### src/rtl/tmds_encoder_8b10b.sv
// rtl/tmds_encoder_8b10b.sv - DVI TMDS 8b/10b channel encoder, two-stage pipeline
module tmds_encoder_8b10b #(
  parameter int CNT_WIDTH = 5
) (
  input  logic       I_clk,
  input  logic       I_rst_n,
  input  logic       I_de,
  input  logic       I_c0,
  input  logic       I_c1,
  input  logic [7:0] I_data,
  output logic [9:0] O_tmds
);

  localparam logic [9:0] TOKEN_00 = 10'h354;
  localparam logic [9:0] TOKEN_01 = 10'h0AB;
  localparam logic [9:0] TOKEN_10 = 10'h154;
  localparam logic [9:0] TOKEN_11 = 10'h2AB;
  localparam int         PAD      = CNT_WIDTH - 4;

  localparam logic signed [CNT_WIDTH-1:0] TWO  = CNT_WIDTH'(2);
  localparam logic signed [CNT_WIDTH-1:0] ZERO = '0;

  function automatic logic [3:0] ones8(input logic [7:0] v);
    logic [3:0] s;
    s = 4'd0;
    for (int i = 0; i < 8; i++) s = s + {3'b000, v[i]};
    return s;
  endfunction

  // Transition-minimised word; bit 8 flags XOR (1) or XNOR (0) chaining.
  function automatic logic [8:0] min_trans(input logic [7:0] d);
    logic [8:0] q;
    logic [3:0] n1;
    logic       use_xnor;
    n1       = ones8(d);
    use_xnor = (n1 > 4'd4) || ((n1 == 4'd4) && !d[0]);
    q[0]     = d[0];
    for (int i = 1; i < 8; i++) q[i] = use_xnor ? ~(q[i-1] ^ d[i]) : (q[i-1] ^ d[i]);
    q[8]     = ~use_xnor;
    return q;
  endfunction

  logic       de_q;
  logic [1:0] c_q;
  logic [8:0] qm_q;

  always_ff @(posedge I_clk or negedge I_rst_n) begin
    if (!I_rst_n) begin
      de_q <= 1'b0;
      c_q  <= 2'b00;
      qm_q <= 9'd0;
    end else begin
      de_q <= I_de;
      c_q  <= {I_c1, I_c0};
      qm_q <= min_trans(I_data);
    end
  end

  logic signed [CNT_WIDTH-1:0] cnt_q;
  logic signed [CNT_WIDTH-1:0] cnt_d;
  logic signed [CNT_WIDTH-1:0] n1_s;
  logic signed [CNT_WIDTH-1:0] n0_s;
  logic signed [CNT_WIDTH-1:0] diff;
  logic [3:0]                  n1q;
  logic [3:0]                  n0q;
  logic [9:0]                  tmds_d;
  logic                        cnt_pos;
  logic                        cnt_neg;

  always_comb begin
    n1q     = ones8(qm_q[7:0]);
    n0q     = 4'd8 - n1q;
    n1_s    = $signed({{PAD{1'b0}}, n1q});
    n0_s    = $signed({{PAD{1'b0}}, n0q});
    diff    = n1_s - n0_s;
    cnt_neg = cnt_q[CNT_WIDTH-1];
    cnt_pos = !cnt_neg && (cnt_q != ZERO);
    tmds_d  = TOKEN_00;
    cnt_d   = cnt_q;
    if (!de_q) begin
      // Blanking resets disparity so each active line starts balanced.
      cnt_d = ZERO;
      case (c_q)
        2'b00:   tmds_d = TOKEN_00;
        2'b01:   tmds_d = TOKEN_01;
        2'b10:   tmds_d = TOKEN_10;
        default: tmds_d = TOKEN_11;
      endcase
    end else if ((cnt_q == ZERO) || (n1q == n0q)) begin
      tmds_d = {~qm_q[8], qm_q[8], qm_q[8] ? qm_q[7:0] : ~qm_q[7:0]};
      cnt_d  = qm_q[8] ? (cnt_q + diff) : (cnt_q - diff);
    end else if ((cnt_pos && (n1q > n0q)) || (cnt_neg && (n0q > n1q))) begin
      tmds_d = {1'b1, qm_q[8], ~qm_q[7:0]};
      cnt_d  = cnt_q + (qm_q[8] ? TWO : ZERO) - diff;
    end else begin
      tmds_d = {1'b0, qm_q[8], qm_q[7:0]};
      cnt_d  = cnt_q - (qm_q[8] ? ZERO : TWO) + diff;
    end
  end

  always_ff @(posedge I_clk or negedge I_rst_n) begin
    if (!I_rst_n) begin
      cnt_q  <= ZERO;
      O_tmds <= TOKEN_00;
    end else begin
      cnt_q  <= cnt_d;
      O_tmds <= tmds_d;
    end
  end

endmodule

### config.mk
export PLATFORM = asap7
export DESIGN_NAME = tmds_encoder_8b10b
export DESIGN_NICKNAME = d
export VERILOG_FILES = /design/src/rtl/tmds_encoder_8b10b.sv
export SDC_FILE = /design/constraint.sdc
export NUM_CORES = 1
export LEC_CHECK = 0
export BUFFER_PORTS_ARGS = -buffer_cell BUFx2_ASAP7_75t_R
export CAP_MARGIN = 0
export CORE_ASPECT_RATIO = 1.75
export CORE_UTILIZATION = 45
export CORNER = BC
export DETAILED_ROUTE_END_ITERATION = 8
export PLACE_DENSITY = 0.65
export SKIP_CTS_REPAIR_TIMING = 1
export SYNTH_ARGS = -nofsm -noshare
export SYNTH_HDL_FRONTEND = slang
export SYNTH_SLANG_ARGS = --single-unit
### constraint.sdc
# times in ps, capacitances in fF
create_clock -name I_clk -period 610 [get_ports I_clk]
set_input_delay 91.5 -clock I_clk [delete_from_list [all_inputs] [get_ports I_clk]]
set_output_delay 91.5 -clock I_clk [all_outputs]
set_load 0.5 [all_outputs]
* Word level (Yosys, flattened, before mapping)
Index checks and enable logic that the tools add are counted.
** Storage, ports and cells
- Input port bits :: 13
- Flip-flop bits (word level) :: 27
- Logic and storage cells :: 81
- Output and inout bits :: 10
** Cells by class
- Bitwise operators :: 17
- Reductions and logical operators :: 12
- Add/sub/neg operators :: 22
- Eq/ne operators :: 4
- Mux-type cells :: 18
- Magnitude comparators :: 3
** Operator list (number)
- 4-bit by 1-bit adder with 4-bit output :: 8
- 10-bit two-way mux :: 3
- 10-bit one-hot mux with 3 select lines :: 1
- 5-bit two-way mux :: 4
- 5-bit adder :: 2
- 5-bit subtractor :: 2
- 1-bit inverter :: 9
- 3-bit by 1-bit adder with 4-bit output :: 2
- 4-bit greater-than comparator :: 2
- 8-bit two-way mux :: 1
- 8-bit inverter :: 1
- 1-bit two-way mux :: 7
- 1-bit bitwise XOR :: 7
- 2-bit by 1-bit adder with 3-bit output :: 2
- 5-bit by 3-bit adder with 5-bit output :: 1
- 5-bit logical NOT :: 1
- 5-bit nonzero test :: 1
- 4-bit by 4-bit subtractor with 5-bit output :: 1
- 5-bit by 3-bit subtractor with 5-bit output :: 1
- 1-bit by 1-bit adder with 2-bit output :: 2
- 4-bit by 3-bit equality test with 1-bit output, second input constant :: 1
- 4-bit equality test :: 1
- 4-bit by 3-bit greater-than comparator with 1-bit output, second input constant :: 1
- 1-bit logical AND :: 4
- 7 further kinds :: 11

* Logic depth before layout (Yosys ltp)
- Depth after elaboration :: 29
- Depth in mapped cells :: 16
- Depth with buffers taken out :: 15

* Worst setup path before layout
OpenSTA, ideal clock, no wires.
- Path type :: reg2reg
- Start :: reg qm_q[1]
- End :: reg cnt_q[4]
- Cell stages (with the launch flop) :: 17
- Path buffers :: 1
- Required time :: 594.3 ps
- Setup slack :: 123.2 ps
- Library setup time :: 15.7 ps
- Clock period less this slack :: 486.8 ps
- Data arrival time :: 471.1 ps
- Cell sequence :: DFFASRHQNx1 > FAx1 > FAx1 > INVx1 > FAx1 > BUFx6f > XNOR2x2 > INVx1 > FAx1 > INVx1 > FAx1 > FAx1 > XOR2x2 > XNOR2x2 > XNOR2x2 > AOI21x1 > AOI221x1
** Between the ends
- Cells in the longest elaborated chain, start to end :: 14
- Elaborated cells between the ends (all ways) :: 24
- Those cells by class :: add/sub (13); order compare (2); eq/ne (1); mux (4); reduce/logical (4)
** RTL lines
- start: declaration :: RTL line 45 : logic [8:0] qm_q;
- start signal: assignment :: RTL line 55 : qm_q <= min_trans(I_data);
- 1-bit by 1-bit adder with 2-bit output (*) :: RTL line 26 : for (int i = 0; i < 8; i++) s = s + {3'b000, v[i]};
- 2-bit by 1-bit adder with 3-bit output (*) :: RTL line 26
- 3-bit by 1-bit adder with 4-bit output (*) :: RTL line 26
- 4-bit by 1-bit adder with 4-bit output (*) (4 in a row) :: RTL line 26
- parallel branches: the longest is 5 deep, another holds 4-bit by 4-bit subtractor with 5-bit output
- 5-bit two-way mux (*) :: RTL line 89 : end else if ((cnt_q == ZERO) || (n1q == n0q)) begin
- 5-bit two-way mux (*) :: RTL line 80 : if (!de_q) begin
- via cnt_d[4] :: RTL line 60 : logic signed [CNT_WIDTH-1:0] cnt_d;
- end signal: assignment :: RTL line 106 : cnt_q <= cnt_d;
- end: declaration :: RTL line 59 : logic signed [CNT_WIDTH-1:0] cnt_q;
Mark *: on every way through the listed nets, which the timed path passes.

* Final worst setup path
Ends and elaborated chain as after synthesis.

==> impl_metrics.yaml <==
grt:
  track_usage_pct: 5.41
  grt_overflow: 0
  grt_max_degree: 28
  grt_use_m2_pct: 7.87
  use_m4_pct: 1.24
  grt_pass1_vias: 1624
  grt_use_m3_pct: 14.6
  grt_pass1_wl_um: 713
  top_usage_layer: "M3"
layout:
  final_core_util_pct: 53.2
  syn2layout_area_growth_pct: 15.3
  drive_above_1_share_pct: 35.1
  n_antenna_cell: 0
  final_common_cell: "INVx1"
  final_cell_mix: "INVx1, DFFASRHQNx1, TIEHIx1"
  layout.nets: 269
sta:
  post-route-min-period_ps: 568
  relSlewSlack_pct: 66.0
  max_freq_mhz: 1760
  setup-tns-final_ps: 0
  rsz0062_at_grt: "false"
  finClkSkew_ps: 4.46
  report.final.slew_viol_count: 0
  setup_viol: 0
  hold_viol_final: 0
  holdWs_ps: 37.4
  fin_crit_sh_pct: 93.1
  worstMarginPinSlew_ps: 109
routing:
  wirelength_um: 414
  drtAntennaViolNets: 0
  viasPerCell: 4.86
  wire_per_inst_um: 1.31
  dr.pass1.iters: 2
  drt_iter0_drc: 15
  num_vias: 1541
  drc: 0
worst_setup_path:
  crit_slowest_cell: "FAx1"
  arrival_ps: 593
  rrSetupSlack_ps: 42
  crit_chain: "FAx1, FAx1, INVx1, FAx1, XNOR2x2, INVx1, FAx1, BUFx3, INVx1, FAx1, FAx1, XOR2x2, XNOR2x2, XNOR2x2, AOI21x1, AOI221x1"
  path_max_fanout: 9
  criticalPathCategory: "flip-flop to flip-flop"
  start_kind: "flip-flop"
  cpMostUsedCell: "FAx1"
  endpoint_kind: "flip-flop"
  cp_data_required_time_ps: 635
  cpPeakStageDelay_ps: 87
logic_synthesis:
  synth.distinct_cells: 32
  synth_cells: 192
  yosys_register_bits: 27
  synthArstFlopShare_pct: 100
  syn_area_um2: 29.4
  seq_area_frac_synth_pct: 34.9
  synth_top_flop_cell: "DFFASRHQNx1"
  syn_avg_cell_area_um2: 0.153
  ys.warnings.count: 1
placed_design:
  place.gp.congestion: 0.576
  io_buffer_count: 22
  dp_hpwl_um: 367
floorplan:
  coreArea_um2: 63.7
  die_height_um: 12.7
  fp-row-count: 39
  dieArea_um2: 103
  start_util_pct: 46.1
  die_w_um: 8.10
  io_pins: 23
clocking:
  insertion_delay_ps: 40
  cts_max_level: 1
  clk_pin_slew_ps: 37
  cts_made_buffers: 3
  cts_tree: "built"
  root_buffer: "BUFx2"
  cts_sinks: 27
  clockBufferDepth: 2
worst_hold_path:
  hp-class: "flip-flop to flip-flop"
job:
  max-cap-violations: 0
status:
  status: "completed"
==> logic make-up (layout without fill, tap and decap cells) <==
kind of cell | after synthesis | in the layout | synth area share, %
compound gates | 28 | 28 | 11.0
xor+xnor | 39 | 39 | 22.0
fa+ha+maj | 18 | 18 | 12.0
buf+inv | 45 | 66 | 9.09
flops | 27 | 27 | 34.9
other cells | 1 | 27 | 0.149
simple gates | 34 | 34 | 10.9
==> critical path: cells and delay by family, from the launching register on <==
family | cells | cell delay (ps)
fa+ha+maj | 6 | 302
buf+inv | 4 | 58
xor+xnor | 4 | 112
compound gates | 2 | 20
flops | 1 | 59
==> routing by layer <==
metal	part of all wire, %	routed length, µm
M2	27	110
M3	65	270
M4	4.8	20
M5	2.9	12
M6	0	0
M7	0	0
==> cell usage after synthesis (2+ instances only) <==
| library cell | count | share of area (%) |
|---|---|---|
| DFFASRHQNx1 | 27 | 35 |
| XNOR2x2 | 24 | 13 |
| OR3x1 | 2 | 0.60 |
| AO21x1 | 4 | 1.2 |
| OR2x2 | 3 | 0.89 |
| NAND2x1 | 9 | 2.7 |
| OA211x2 | 3 | 1.2 |
| INVx1 | 38 | 5.7 |
| FAx1 | 16 | 11 |
| AND4x1 | 2 | 0.70 |
| AND2x2 | 5 | 1.5 |
| NOR2x1 | 5 | 1.5 |
| XNOR2x1 | 13 | 7.7 |
| BUFx6f | 4 | 2.0 |
| XOR2x2 | 2 | 1.1 |
| OA21x2 | 15 | 5.2 |
| AND3x1 | 3 | 0.89 |
| MAJx2 | 2 | 0.89 |
| AOI21x1 | 2 | 0.79 |
==> area by class of cell <==
type / instances / area, µm²
clock buffers: 3 / 0.219
clock inverters: 1 / 0.102
fillers: 346 / 29.8
inverters: 38 / 1.66
multi-input cells: 119 / 16.4
flip-flops and latches: 27 / 10.2
well taps: 78 / 2.27
tie cells: 27 / 1.18
repair buffers: 24 / 1.78
==> final timing paths <==
check                           startpoint   endpoint  cells past startpoint
worst max-delay path               qm_q[1]   cnt_q[4]                     16
worst min-delay path              cnt_q[0]   cnt_q[0]                      1
worst max register to register     qm_q[1]   cnt_q[4]                     16
worst min register to register    cnt_q[0]   cnt_q[0]                      1
max in group asynchronous          I_rst_n  O_tmds[8]                      1
min in group asynchronous          I_rst_n     c_q[0]                      1
==> per-stage QoR <==
stage | worst slack, ps | std cells | cell area, µm²
6_report | 41.9 | 317 | 33.9
5_1_grt | 16.9 | 317 | 33.9
4_1_cts | 41.7 | 317 | 33.9
3_5_place_dp | 49.8 | 313 | 33.5
3_3_place_gp | 54.5 | 313 | 33.5
2_1_floorplan | 123 | 218 | 30.5
==> state kept, by name (all words and copies together) (netlist names) <==
register,cells
O_tmds,10
qm_q,9
cnt_q,5
c_q,2
de_q,1
Power is left out: the tool's default activity adds up to more than one toggle a clock period on the data nets, which glitch-free logic cannot reach.
